## src/rtl/interframe_space.sv

```systemverilog
// CAN interframe-space controller: bus integration, intermission, bus-idle and SOF detection,
// and overload-frame launch. Everything advances once per bit on the samplePoint edge.
module interframe_space #(
    parameter int IDLE_BITS         = 11,
    parameter int INTERMISSION_BITS = 3,
    parameter int MAX_OVERLOADS     = 2
) (
    input  logic       samplePoint,
    input  logic       reset,
    input  logic       canRX,
    input  logic       eofDone,
    input  logic       delimDone,
    input  logic       overloadReq,
    input  logic       isError,
    input  logic       endOverload,
    output logic       isOverload,
    output logic       startOfFrame,
    output logic       busIdle,
    output logic [1:0] ovlCount
);

    localparam int CNT_W = $clog2(IDLE_BITS + 1);
    localparam logic [CNT_W-1:0] IDLE_LAST  = CNT_W'(IDLE_BITS - 1);
    localparam logic [CNT_W-1:0] INTER_LAST = CNT_W'(INTERMISSION_BITS - 1);
    localparam logic [CNT_W-1:0] CNT_ONE    = CNT_W'(1);
    localparam logic [1:0]       OVL_MAX    = 2'(MAX_OVERLOADS);

    typedef enum logic [2:0] {
        SYNC,
        IDLE,
        WAIT,
        INTER,
        OVLD
    } state_t;

    state_t           state_q, state_d;
    logic [CNT_W-1:0] cnt_q, cnt_d;
    logic [1:0]       ovl_q, ovl_d;
    logic             sof_q, sof_d;
    logic             idle_q, idle_d;
    logic             isovl_q, isovl_d;

    always_comb begin
        state_d = state_q;
        cnt_d   = cnt_q;
        ovl_d   = ovl_q;
        sof_d   = 1'b0;

        if (state_q == SYNC) begin
            // Integration ignores all frame events; only recessive runs matter.
            if (!canRX) begin
                cnt_d = '0;
            end else if (cnt_q == IDLE_LAST) begin
                state_d = IDLE;
                cnt_d   = '0;
            end else begin
                cnt_d = cnt_q + CNT_ONE;
            end
        end else if (isError) begin
            state_d = WAIT;
        end else begin
            case (state_q)
                WAIT: begin
                    if (eofDone || delimDone) begin
                        state_d = INTER;
                        cnt_d   = '0;
                    end
                end
                OVLD: begin
                    if (delimDone || endOverload) begin
                        state_d = INTER;
                        cnt_d   = '0;
                    end
                end
                IDLE: begin
                    if (!canRX) begin
                        state_d = WAIT;
                        sof_d   = 1'b1;
                    end
                end
                INTER: begin
                    // Reactive overload outranks a local request at bit 0.
                    if (!canRX && (cnt_q <= CNT_ONE)) begin
                        state_d = OVLD;
                    end else if (overloadReq && (cnt_q == '0) && (ovl_q < OVL_MAX)) begin
                        state_d = OVLD;
                        ovl_d   = ovl_q + 2'd1;
                    end else if (cnt_q == INTER_LAST) begin
                        ovl_d = '0;
                        if (canRX) begin
                            state_d = IDLE;
                        end else begin
                            state_d = WAIT;
                            sof_d   = 1'b1;
                        end
                    end else begin
                        cnt_d = cnt_q + CNT_ONE;
                    end
                end
                default: state_d = SYNC;
            endcase
        end

        idle_d  = (state_d == IDLE);
        isovl_d = (state_d == OVLD);
    end

    always_ff @(posedge samplePoint) begin
        if (reset) begin
            state_q <= SYNC;
            cnt_q   <= '0;
            ovl_q   <= '0;
            sof_q   <= 1'b0;
            idle_q  <= 1'b0;
            isovl_q <= 1'b0;
        end else begin
            state_q <= state_d;
            cnt_q   <= cnt_d;
            ovl_q   <= ovl_d;
            sof_q   <= sof_d;
            idle_q  <= idle_d;
            isovl_q <= isovl_d;
        end
    end

    assign isOverload   = isovl_q;
    assign startOfFrame = sof_q;
    assign busIdle      = idle_q;
    assign ovlCount     = ovl_q;

endmodule
```

## config.mk

```make
export PLATFORM = ihp-sg13g2
export DESIGN_NAME = interframe_space
export DESIGN_NICKNAME = d
export VERILOG_FILES = /design/src/rtl/interframe_space.sv
export SDC_FILE = /design/constraint.sdc
export NUM_CORES = 1
export LEC_CHECK = 0
export ABC_AREA = 1
export BUFFER_PORTS_ARGS = -buffer_cell sg13g2_buf_2
export CORE_AREA = 18 18 81 84
export CTS_CLUSTER_SIZE = 8
export DETAILED_ROUTE_END_ITERATION = 10
export DIE_AREA = 0 0 99 102
export HOLD_SLACK_MARGIN = 0.12
export SLEW_MARGIN = 20
export SYNTH_ARGS = -nofsm -noshare
export SYNTH_HDL_FRONTEND = slang
export SYNTH_SLANG_ARGS = --single-unit
export TNS_END_PERCENT = 20
```

## constraint.sdc

```tcl
create_clock -name samplePoint -period 1.3 [get_ports samplePoint]
set_input_delay 0.13 -clock samplePoint [delete_from_list [all_inputs] [get_ports samplePoint]]
set_output_delay 0.13 -clock samplePoint [all_outputs]
set_load 0.05 [all_outputs]
```

-- Word level (Yosys, flattened, before mapping)
Cells that the tools add are included.
- $add $sub $neg: 2
- $lt $le $gt $ge: 2
- eq/ne operators: 14
- mux-type cells: 29
- bitwise operators: 3
- reduce and logical (&&, ||, !) cells: 13
- operators by type and width (kind ; count):
    4-bit two-way mux ; 9
    3-bit two-way mux ; 10
    3-bit inequality test, second input constant ; 5
    3-bit case mux with 4 select lines ; 1
    4-bit case mux with 3 select lines ; 1
    7-bit AND reduction ; 1
    3-bit by 1-bit equality test with 1-bit output, second input constant ; 2
    3-bit by 2-bit equality test with 1-bit output, second input constant ; 2
    3-bit equality test, second input constant ; 2
    2-bit two-way mux ; 3
    5-bit AND reduction ; 1
    4-bit by 1-bit adder with 4-bit output, second input constant ; 1
    4-bit by 2-bit equality test with 1-bit output, second input constant ; 1
    4-bit equality test, second input constant ; 1
    4-bit by 1-bit less-or-equal comparator with 1-bit output, second input constant ; 1
    4-bit logical NOT ; 1
    1-bit two-way mux ; 4
    4-bit nonzero test ; 1
    1-bit logical AND ; 3
    3-bit logical NOT ; 1
    1-bit NOT ; 3
    3-bit OR reduction ; 1
    2-bit by 1-bit adder with 2-bit output, second input constant ; 1
    1-bit logical OR ; 2
    5 further kinds ; 5
- register bits: 12
- input bits: 8
- output and inout bits: 5
- logic and storage cells: 69

-- Longest topological paths before layout
Gate-level depths: netlist of the first run.
- depth after elaboration: 9
- gate-level depth with buffers: 10
- depth with buffers taken out: 10

-- Worst setup path before layout of the first run
OpenSTA, ideal clock, no wires.
- kind: reg-to-reg
- from: register, netlist name isOverload
- to: register cnt_q[0]
- library setup time: 0.120 ns
- arrival: 0.946 ns
- data required time: 1.180 ns
- path slack: 0.234 ns
- cell stages (with the launch flop): 10
- buffers on the path: 0
- period minus slack after synthesis: 1.066 ns
- path through: dfrbpq_1 -> nor2_2 -> nor2_2 -> nand2_2 -> nand2_2 -> nor2_2 -> nand3_1 -> inv_2 -> nor2_1 -> nor2_1
- RTL lines (element ; line ; RTL):
    to (signal assigned) ; 118 ; cnt_q <= cnt_d;
    to (decl) ; 37 ; logic [CNT_W-1:0] cnt_q, cnt_d;

-- Final worst setup path of the first run
- from: register state_q[0]
- to: register cnt_q[1]
- cells in the longest elaborated chain, start to end: 4
- elaborated cells on any way between the ends: 15
- classes of those cells: eq/ne: 9; mux: 3; reduce/logical: 3
- RTL lines (element ; line ; RTL):
    from (decl) ; 36 ; state_t state_q, state_d;
    from (signal assigned) ; 117 ; state_q <= state_d;
    3-bit by 2-bit equality test with 1-bit output / 3-bit equality test (equally long branches) ; 62 ; case (state_q)
    4-bit case mux with 3 select lines ; 62 ;
    4-bit two-way mux ; 59 ; end else if (isError) begin
    4-bit two-way mux ; 49 ; if (state_q == SYNC) begin
Parallel ways exist; a longest one is shown, timed or not. The select of a mux whose other input is x is not followed.
A chain may end at the register's enable or synchronous reset.

==> impl_metrics.env, run 1 <==
export IMPL_rsz0062_at_grt="false"
export IMPL_netSwitchingPower_uw=112
export IMPL_wl_metal3_um=929
export IMPL_fin_area_sq_um=1670
export IMPL_netlist_area_sq_um=1440
export IMPL_netlist_top_cells_area="dfrbpq_1 (38%), nand2_1 (8.1%), nor2_1 (8.1%)"
export IMPL_tap_cells=0
export IMPL_power_frac_seq_pct=72.3
export IMPL_ir_drop_mv=2.86
export IMPL_insertion_delay_ns=0.18
export IMPL_synthSimpleGateAreaFrac_pct=43.7
export IMPL_switching_share_pct=17.7
export IMPL_synthCells=114
export IMPL_r2r_cells=10
export IMPL_max_slew_margin_rel_pct=91.4
export IMPL_synth_comb_area_leader="simple AND/OR/NAND/NOR gates"
export IMPL_synth_seq_area_share_pct=37.5
export IMPL_clock_tree_root_cell="buf_2"
export IMPL_clk_pin_slew_ns=0.08
export IMPL_die_h_um=102
export IMPL_hold_viol=0
export IMPL_grt_max_degree=8
export IMPL_yosys_area_top_type="dfrbpq_1"
export IMPL_drive_gt1_share_pct=23.4
export IMPL_r2r_end="cnt_q[1]"
export IMPL_setup_worst_path_class="reg2reg"
export IMPL_synth_avg_cell_area_sq_um=12.6
export IMPL_hp_class="in2reg"
export IMPL_clkPwrFrac_pct=20.9
export IMPL_numCtsBuffers=3
export IMPL_nets=150
export IMPL_period_share_pct=85.0
export IMPL_drv_fanout=0
export IMPL_gp_congestion=0.450
export IMPL_cp_arrival_ns=1.15
export IMPL_maxCapViolCount=0
export IMPL_grt_pass1_wl_um=4310
export IMPL_area_growth_synth_to_final_pct=16.0
export IMPL_die_width_um=99
export IMPL_timing_rr_start="state_q[0]"
export IMPL_p_leak_uw=0.148
export IMPL_synth_distinct_cells=20
export IMPL_numPortBuffers=12
export IMPL_antenna_found_initial=0
export IMPL_whs_path_depth=4
export IMPL_firstDrtPassIters=4
export IMPL_metal4_length_um=93
export IMPL_cts_hold_buf=1
export IMPL_cp_max_fo=5
export IMPL_post_place_cells=136
export IMPL_r2r_setup_slack_ns=0.20
export IMPL_grt_overflow=0
export IMPL_power_density_nw_per_um2=380
export IMPL_tightest_slew_ns=0.215
export IMPL_cp_required_ns=1.35
export IMPL_grt_pass1_vias=731
export IMPL_critPathLaunchType="flip-flop"
export IMPL_cts_max_path_buffers=2
export IMPL_total_power_uw=633
export IMPL_synth_top_area_share_pct=37.5
export IMPL_dpl_instance_area_sq_um=1620
export IMPL_n_antenna_cell=0
export IMPL_first_iter_violations=70
export IMPL_min_from="isError"
export IMPL_postCtsSetupRepairBufs=0
export IMPL_drc=0
export IMPL_placeableCoreArea_sq_um=4010
export IMPL_muxShareOfSynthArea_pct=0
export IMPL_finClkSkew_ns=0.0129
export IMPL_run_status="completed"
export IMPL_maxSlewViolCount=0
export IMPL_wire_per_inst_um=17.7
export IMPL_max_freq_mhz=905
export IMPL_setup_worst_path_start="state_q[0]"
export IMPL_cts_tree="built"
export IMPL_die_area_sq_um=10100
export IMPL_critical_path_endpoint_type="flip-flop"
export IMPL_initial_core_util_pct=35.8
export IMPL_fill_cells=279
export IMPL_synth_compound_area_share_pct=8.84
export IMPL_synth_xor_area_share_pct=3.03
export IMPL_ant_nets=0
export IMPL_synth_seq_cells=11
export IMPL_dp_hpwl_um=2060
export IMPL_final_setup_viol_count=0
export IMPL_hold_slack_ns=0.175
export IMPL_cts_max_level=1
export IMPL_vias=747
export IMPL_p_comb_share_pct=6.7
export IMPL_worstHoldEndpoint="isOverload"
export IMPL_yosys_warnings=1
export IMPL_wirelength_um=2490
export IMPL_vias_per_cell=5.30
export IMPL_cts_sink_count=11
export IMPL_wl_metal2_um=1470
export IMPL_intPower_uw=521
export IMPL_stdcell_count=141
export IMPL_setup_tns_ns=0
export IMPL_cts_resized=0
export IMPL_num_io_pins=13
export IMPL_rows=17
export IMPL_fin_crit_ns=1.10
export IMPL_grtUsageTotal_pct=3.78
[routing by layer]
layer,global-route usage [%],part of all wire (%),vias up
Metal2,10.6,59,303
Metal3,5.09,37,20
Metal1,-,-,424
Metal4,0,3.7,0
Metal5,0,0,-
[cell usage after synthesis]
master / number
a21oi_1: 9
and2_1: 2
and3_1: 1
dfrbpq_1: 11
inv_1: 11
inv_2: 3
inv_4: 1
nand2_1: 16
nand2_2: 8
nand3_1: 11
nand3b_1: 2
nand4_1: 5
nor2_1: 16
nor2_2: 5
nor3_1: 3
nor3_2: 1
o21ai_1: 5
tiehi: 1
xnor2_1: 2
xor2_1: 1
[flip-flops by register name, indices dropped and copies added, names as in the netlist]
name	cells
busIdle	1
cnt_q	4
isOverload	1
ovlCount	2
startOfFrame	1
state_q	2
[layout make-up]
cell class	count	area, sq um	area share [%]
flip-flops and latches	11	539	32.3
repair buffers	13	125	7.51
multi-input cells	87	798	47.9
clock inverters	1	5.44	0.326
tie cells	11	79.8	4.79
clock buffers	3	27.2	1.63
inverters	15	92.5	5.55
[how the worst max path moves through the flow]
stage	cells after the start	end
after floorplan	9	cnt_q[0]
final	10	cnt_q[1]
after global routing	9	cnt_q[1]
after detailed placement	10	cnt_q[1]
after CTS	10	cnt_q[1]
after global placement	10	cnt_q[1]
[critical path, stage by stage (launching register included)]
cell and delay (ns):
dfrbpq_1 0.25, inv_4 0.04, nor2_2 0.10, nor2_2 0.06, nand2_2 0.04, nand2_2 0.04, nor2_2 0.10, nand3_1 0.18
inv_2 0.06, nor2_1 0.04, nor2_1 0.06
[layout by cell type (no fill, tap or decap), drive strengths merged, types with 2 or more instances in the layout]
cell,netlist,layout
nand4,5,5
tiehi,1,11
nor2,21,21
a21oi,9,9
o21ai,5,5
buf,0,15
nand3b,2,2
and2,2,2
xnor2,2,2
nand3,11,11
dfrbpq,11,11
inv,15,16
nand2,24,24
nor3,4,4
[per-stage QoR]
step / setup slack (ns) / utilization, %
after floorplan: 0.234 / -
after global placement: 0.205 / 40.4
after detailed placement: 0.218 / 40.4
after CTS: 0.178 / 41.6
after global routing: 0.0375 / 41.6
final: 0.196 / 41.6
[power groups by stage]
stage          clock [uW]  combinational, uW  sequential, uW
3_5_place_dp            0               40.6             469
6_report              133               42.6             458
3_3_place_gp            0               40.5             469
4_1_cts               139               42.7             457
5_1_grt               156               49.1             456
2_1_floorplan           0               24.8             468
[logic make-up after synthesis]
group / after synthesis
simple gates: 70
buf+inv: 15
other cells: 1
xor+xnor: 3
flops: 11
compound gates: 14
(Power assumes the default switching activity.)
==> run 2, diff against run 1 <==
==> constraint.sdc (replaced) <==
create_clock -name samplePoint -period 1.1 [get_ports samplePoint]
set_input_delay 0.11 -clock samplePoint [delete_from_list [all_inputs] [get_ports samplePoint]]
set_output_delay 0.11 -clock samplePoint [all_outputs]
set_load 0.05 [all_outputs]
==> impl_metrics.env, run 2 (synthesis gave the netlist of run 1 again) <==
export IMPL_tightest_slew_ns=0.195
export IMPL_numCtsBuffers=3
export IMPL_hold_slack_ns=0.171
export IMPL_wirelength_um=2870
export IMPL_finClkSkew_ns=0.00656
export IMPL_gp_congestion=0.450
export IMPL_grt_overflow=0
export IMPL_firstDrtPassIters=4
export IMPL_initial_core_util_pct=35.8
export IMPL_metal4_length_um=59
export IMPL_seq_area_sq_um=552
export IMPL_intPower_uw=624
export IMPL_die_h_um=102
export IMPL_cp_max_fo=6
export IMPL_final_setup_viol_count=0
export IMPL_n_antenna_cell=0
export IMPL_multi_input_area_sq_um=818
export IMPL_grt_pass1_vias=741
export IMPL_fill_cells=256
export IMPL_cts_sink_count=11
export IMPL_cp_arrival_ns=1.10
export IMPL_cts_tree="built"
export IMPL_vias=852
export IMPL_critPathLaunchType="flip-flop"
export IMPL_grt_max_degree=8
export IMPL_post_route_util_pct=47.1
export IMPL_worstHoldEndpoint="state_q[0]"
export IMPL_clk_pin_slew_ns=0.06
export IMPL_setup_worst_path_class="reg2reg"
export IMPL_timing_rr_start="state_q[0]"
export IMPL_tap_cells=0
export IMPL_maxCapViolCount=0
export IMPL_rsz0062_at_grt="true"
export IMPL_switching_share_pct=17.0
export IMPL_r2r_end="ovlCount[0]"
export IMPL_max_slew_margin_rel_pct=92.2
export IMPL_netSwitchingPower_uw=128
export IMPL_min_from="canRX"
export IMPL_run_status="completed"
export IMPL_ant_nets=0
export IMPL_p_comb_share_pct=8.0
export IMPL_max_freq_mhz=952
export IMPL_die_width_um=99
export IMPL_fin_crit_ns=1.05
export IMPL_power_frac_seq_pct=72.3
export IMPL_drive_gt1_share_pct=28.1
export IMPL_period_share_pct=95.5
export IMPL_hold_viol=0
export IMPL_vias_per_cell=5.10
export IMPL_drc=0
export IMPL_wire_per_inst_um=17.2
export IMPL_nets=176
export IMPL_antenna_found_initial=0
export IMPL_largest_register_ffs=4
export IMPL_largest_register="cnt_q"
export IMPL_die_area_sq_um=10100
export IMPL_r2r_cells=8
export IMPL_cp_required_ns=1.15
export IMPL_area_growth_synth_to_final_pct=31.6
export IMPL_final_cell_mix="buf_1 (25), buf_2 (16), nor2_1 (15)"
export IMPL_p_leak_uw=0.138
export IMPL_cts_max_path_buffers=2
export IMPL_insertion_delay_ns=0.17
export IMPL_whs_path_depth=3
export IMPL_r2r_setup_slack_ns=0.05
export IMPL_first_iter_violations=73
export IMPL_wl_metal3_um=1000
export IMPL_final_common_cell="buf_1"
export IMPL_dp_hpwl_um=2150
export IMPL_clock_tree_root_cell="buf_2"
export IMPL_placeableCoreArea_sq_um=4010
export IMPL_cts_max_level=1
export IMPL_maxSlewViolCount=0
export IMPL_power_density_nw_per_um2=397
export IMPL_clkPwrFrac_pct=19.7
export IMPL_grt_pass1_wl_um=4370
export IMPL_grtUsageTotal_pct=3.85
export IMPL_ir_drop_mv=2.04
export IMPL_critical_path_endpoint_type="flip-flop"
export IMPL_hp_class="in2reg"
export IMPL_numPortBuffers=12
export IMPL_drv_fanout=0
export IMPL_rows=17
export IMPL_num_io_pins=13
export IMPL_wl_metal2_um=1810
[run 2: cell types whose count changed in the layout (fill, tap and decap cells not counted), moves of 4 or more]
cell / previous run / this run
nand2_2: 8 / 12
nand2_1: 16 / 12
buf_1: 0 / 25
dfrbpq_2: 0 / 7
dfrbpq_1: 11 / 4
[run 2: critical path, cell delays in order (launching register included)]
cell and delay, ns:
dfrbpq_2 0.22, inv_4 0.03, nor2_2 0.10, nand2_2 0.13, buf_1 0.10, nor2_1 0.07, and2_2 0.12, nand3b_1 0.08
a21oi_1 0.08
[run 2: repair_timing]
action / CTS / global route
hold buffers: 1 / 0
setup endpoints to repair: 2 / 6
resized for setup: 2 / 11
pin swaps: 0 / 9
setup buffers: 0 / 24
hold endpoints to repair: 4 / 0
[run 2: final cells by class]
cell class              instances  area share [%]
multi-input cells              87            43.3
clock buffers                   3            1.44
tie cells                      11            4.22
flip-flops and latches         11            29.2
repair buffers                 39            16.7
inverters                      15            4.89
clock inverters                 1           0.288
[run 2: power by group through the flow]
stage / clock network, uW / logic, uW / registers [uW]
5_1_grt: 169 / 68.1 / 541
3_5_place_dp: 0 / 48.4 / 554
6_report: 148 / 60.5 / 543
3_3_place_gp: 0 / 47.7 / 554
4_1_cts: 152 / 50.8 / 543
2_1_floorplan: 0 / 29.3 / 553
[run 2: worst max-delay path by stage]
stage | depth (start not counted) | start | slack [ns] | end
after floorplan | 9 | isOverload | 0.03 | cnt_q[0]
after global placement | 10 | cnt_q[1] | 0.003 | cnt_q[1]
after detailed placement | 10 | cnt_q[1] | 0.01 | cnt_q[0]
after CTS | 9 | cnt_q[2] | 0.01 | cnt_q[0]
after global routing | 10 | cnt_q[1] | -0.05 | cnt_q[0]
final | 8 | state_q[0] | 0.05 | ovlCount[0]
[run 2: per-stage QoR]
step,cell area [sq um],total power (uW),cells,setup slack [ns],TNS [ns]
3_3_place_gp,1630,601,138,0.00284,0
3_5_place_dp,1630,602,138,0.0133,0
2_1_floorplan,1510,582,124,0.0341,0
5_1_grt,1890,778,167,-0.0499,-0.244
6_report,1890,751,167,0.0492,0
4_1_cts,1690,746,143,0.0130,0
[run 2: layer usage]
| metal | vias up | track usage [%] | share of wire (%) |
|---|---|---|---|
| Metal5 | - | 0 | 0 |
| Metal4 | 0 | 0 | 2.1 |
| Metal3 | 13 | 5.09 | 35 |
| Metal2 | 359 | 10.9 | 63 |
| Metal1 | 480 | - | - |
==> run 3, diff against run 2 <==
--- a/config.mk
+++ b/config.mk
@@ -12,6 +12,7 @@
 export DETAILED_ROUTE_END_ITERATION = 10
 export DIE_AREA = 0 0 99 102
 export HOLD_SLACK_MARGIN = 0.12
+export RECOVER_POWER = 25
 export SLEW_MARGIN = 20
 export SYNTH_ARGS = -nofsm -noshare
 export SYNTH_HDL_FRONTEND = slang
==> impl_metrics.env, run 3 (synthesis gave the netlist of run 1 again) <==
export IMPL_grt_max_degree=8
export IMPL_wirelength_um=2870
export IMPL_antenna_found_initial=0
export IMPL_p_leak_uw=0.138
export IMPL_ant_nets=0
export IMPL_die_width_um=99
export IMPL_grt_metal3_usage_pct=5.09
export IMPL_final_setup_viol_count=0
export IMPL_grtUsageTotal_pct=3.85
export IMPL_run_status="completed"
export IMPL_final_common_cell="buf_1"
export IMPL_grtUsagemetal4_pct=0
export IMPL_max_freq_mhz=952
export IMPL_finClkSkew_ns=0.00656
export IMPL_placeableCoreArea_sq_um=4010
export IMPL_cts_max_level=1
export IMPL_firstDrtPassIters=4
export IMPL_die_h_um=102
export IMPL_drv_fanout=0
export IMPL_num_io_pins=13
export IMPL_rows=17
export IMPL_vias_per_cell=5.09
export IMPL_hold_slack_ns=0.171
export IMPL_nets=176
export IMPL_cts_max_path_buffers=2
export IMPL_critPathLaunchType="flip-flop"
export IMPL_power_density_nw_per_um2=398
export IMPL_insertion_delay_ns=0.17
export IMPL_tightest_slew_ns=0.217
export IMPL_dpl_instance_area_sq_um=1630
export IMPL_final_cell_mix="buf_1 (27), nor2_1 (15), buf_2 (14)"
export IMPL_grt_overflow=0
export IMPL_clock_tree_root_cell="buf_2"
export IMPL_maxSlewViolCount=0
export IMPL_rsz0062_at_grt="true"
export IMPL_busiest_layer="Metal2"
export IMPL_largest_register_ffs=4
export IMPL_die_area_sq_um=10100
export IMPL_n_antenna_cell=0
export IMPL_dp_hpwl_um=2150
export IMPL_wire_per_inst_um=17.2
export IMPL_vias=850
export IMPL_period_share_pct=95.5
export IMPL_metal2_usage_pct=10.9
export IMPL_numCtsBuffers=3
export IMPL_cp_arrival_ns=1.10
export IMPL_hp_class="in2reg"
export IMPL_cts_sink_count=11
export IMPL_cp_max_fo=6
export IMPL_critical_path_endpoint_type="flip-flop"
export IMPL_fin_crit_ns=1.05
export IMPL_cp_required_ns=1.15
export IMPL_area_growth_synth_to_final_pct=31.3
export IMPL_largest_register="cnt_q"
export IMPL_ir_drop_mv=2.04
export IMPL_setup_worst_path_class="reg2reg"
export IMPL_first_iter_violations=68
export IMPL_grt_pass1_wl_um=4370
export IMPL_numPortBuffers=12
export IMPL_grt_pass1_vias=741
export IMPL_clk_pin_slew_ns=0.06
export IMPL_max_slew_margin_rel_pct=91.3
export IMPL_hold_viol=0
export IMPL_fin_area_sq_um=1890
export IMPL_tap_cells=0
export IMPL_initial_core_util_pct=35.8
export IMPL_drive_gt1_share_pct=26.9
export IMPL_cts_tree="built"
export IMPL_gp_congestion=0.450
export IMPL_maxCapViolCount=0
export IMPL_drc=0
## run 3: metal layers
metal / wire, um / share of wire (%) / vias up
Metal5: 0 / 0 / -
Metal4: 59 / 2.1 / 0
Metal3: 997 / 35 / 13
Metal2: 1810 / 63 / 357
Metal1: - / - / 480
## run 3: repair_timing
item                                    in CTS  in global routing
resized for setup                            2                 11
setup buffers                                0                 24
pin swaps                                    0                  9
hold endpoints to repair                     4                  0
endpoints found under the setup margin       2                  6
hold buffers                                 1                  0
## run 3: cell type report
type                            instances  area, sq um
Fill cell                             258         2120
Multi-Input combinational cell         87          818
Sequential cell                        11          552
Timing Repair Buffer                   39          312
Inverter                               15         92.5
Tie cell                               11         79.8
Clock buffer                            3         27.2
Clock inverter                          1         5.44
## run 3: worst paths after layout
| check | startpoint | endpoint | depth (start not counted) | slack (ns) |
|---|---|---|---|---|
| worst max-delay path | state_q[0] | ovlCount[0] | 8 | 0.05 |
| worst min-delay path | canRX | state_q[0] | 3 | 0.17 |
| worst max register to register | state_q[0] | ovlCount[0] | 8 | 0.05 |
| worst min register to register | ovlCount[1] | ovlCount[1] | 2 | 0.32 |
## run 3: through the flow
stage / setup TNS [ns] / power, uW / util (%) / instances / setup slack [ns]
after floorplan: 0 / 582 / - / 124 / 0.0341
after global placement: 0 / 601 / 40.7 / 138 / 0.00284
after detailed placement: 0 / 602 / 40.7 / 138 / 0.0133
after CTS: 0 / 746 / 42.0 / 143 / 0.0130
after global routing: -0.244 / 778 / 47.1 / 167 / -0.0499
final: 0 / 751 / 47.1 / 167 / 0.0492
## run 3: where the power goes
group	switching (uW)	internal, uW
Sequential	1.74	541
Clock	90.2	57.4
Combinational	35.6	24.9
## run 3: critical path: stages, from the launching register on
cell and delay, ns:
dfrbpq_2 0.22, inv_4 0.03, nor2_2 0.10, nand2_2 0.13
buf_1 0.10, nor2_1 0.07, and2_2 0.12, nand3b_1 0.08
a21oi_1 0.08
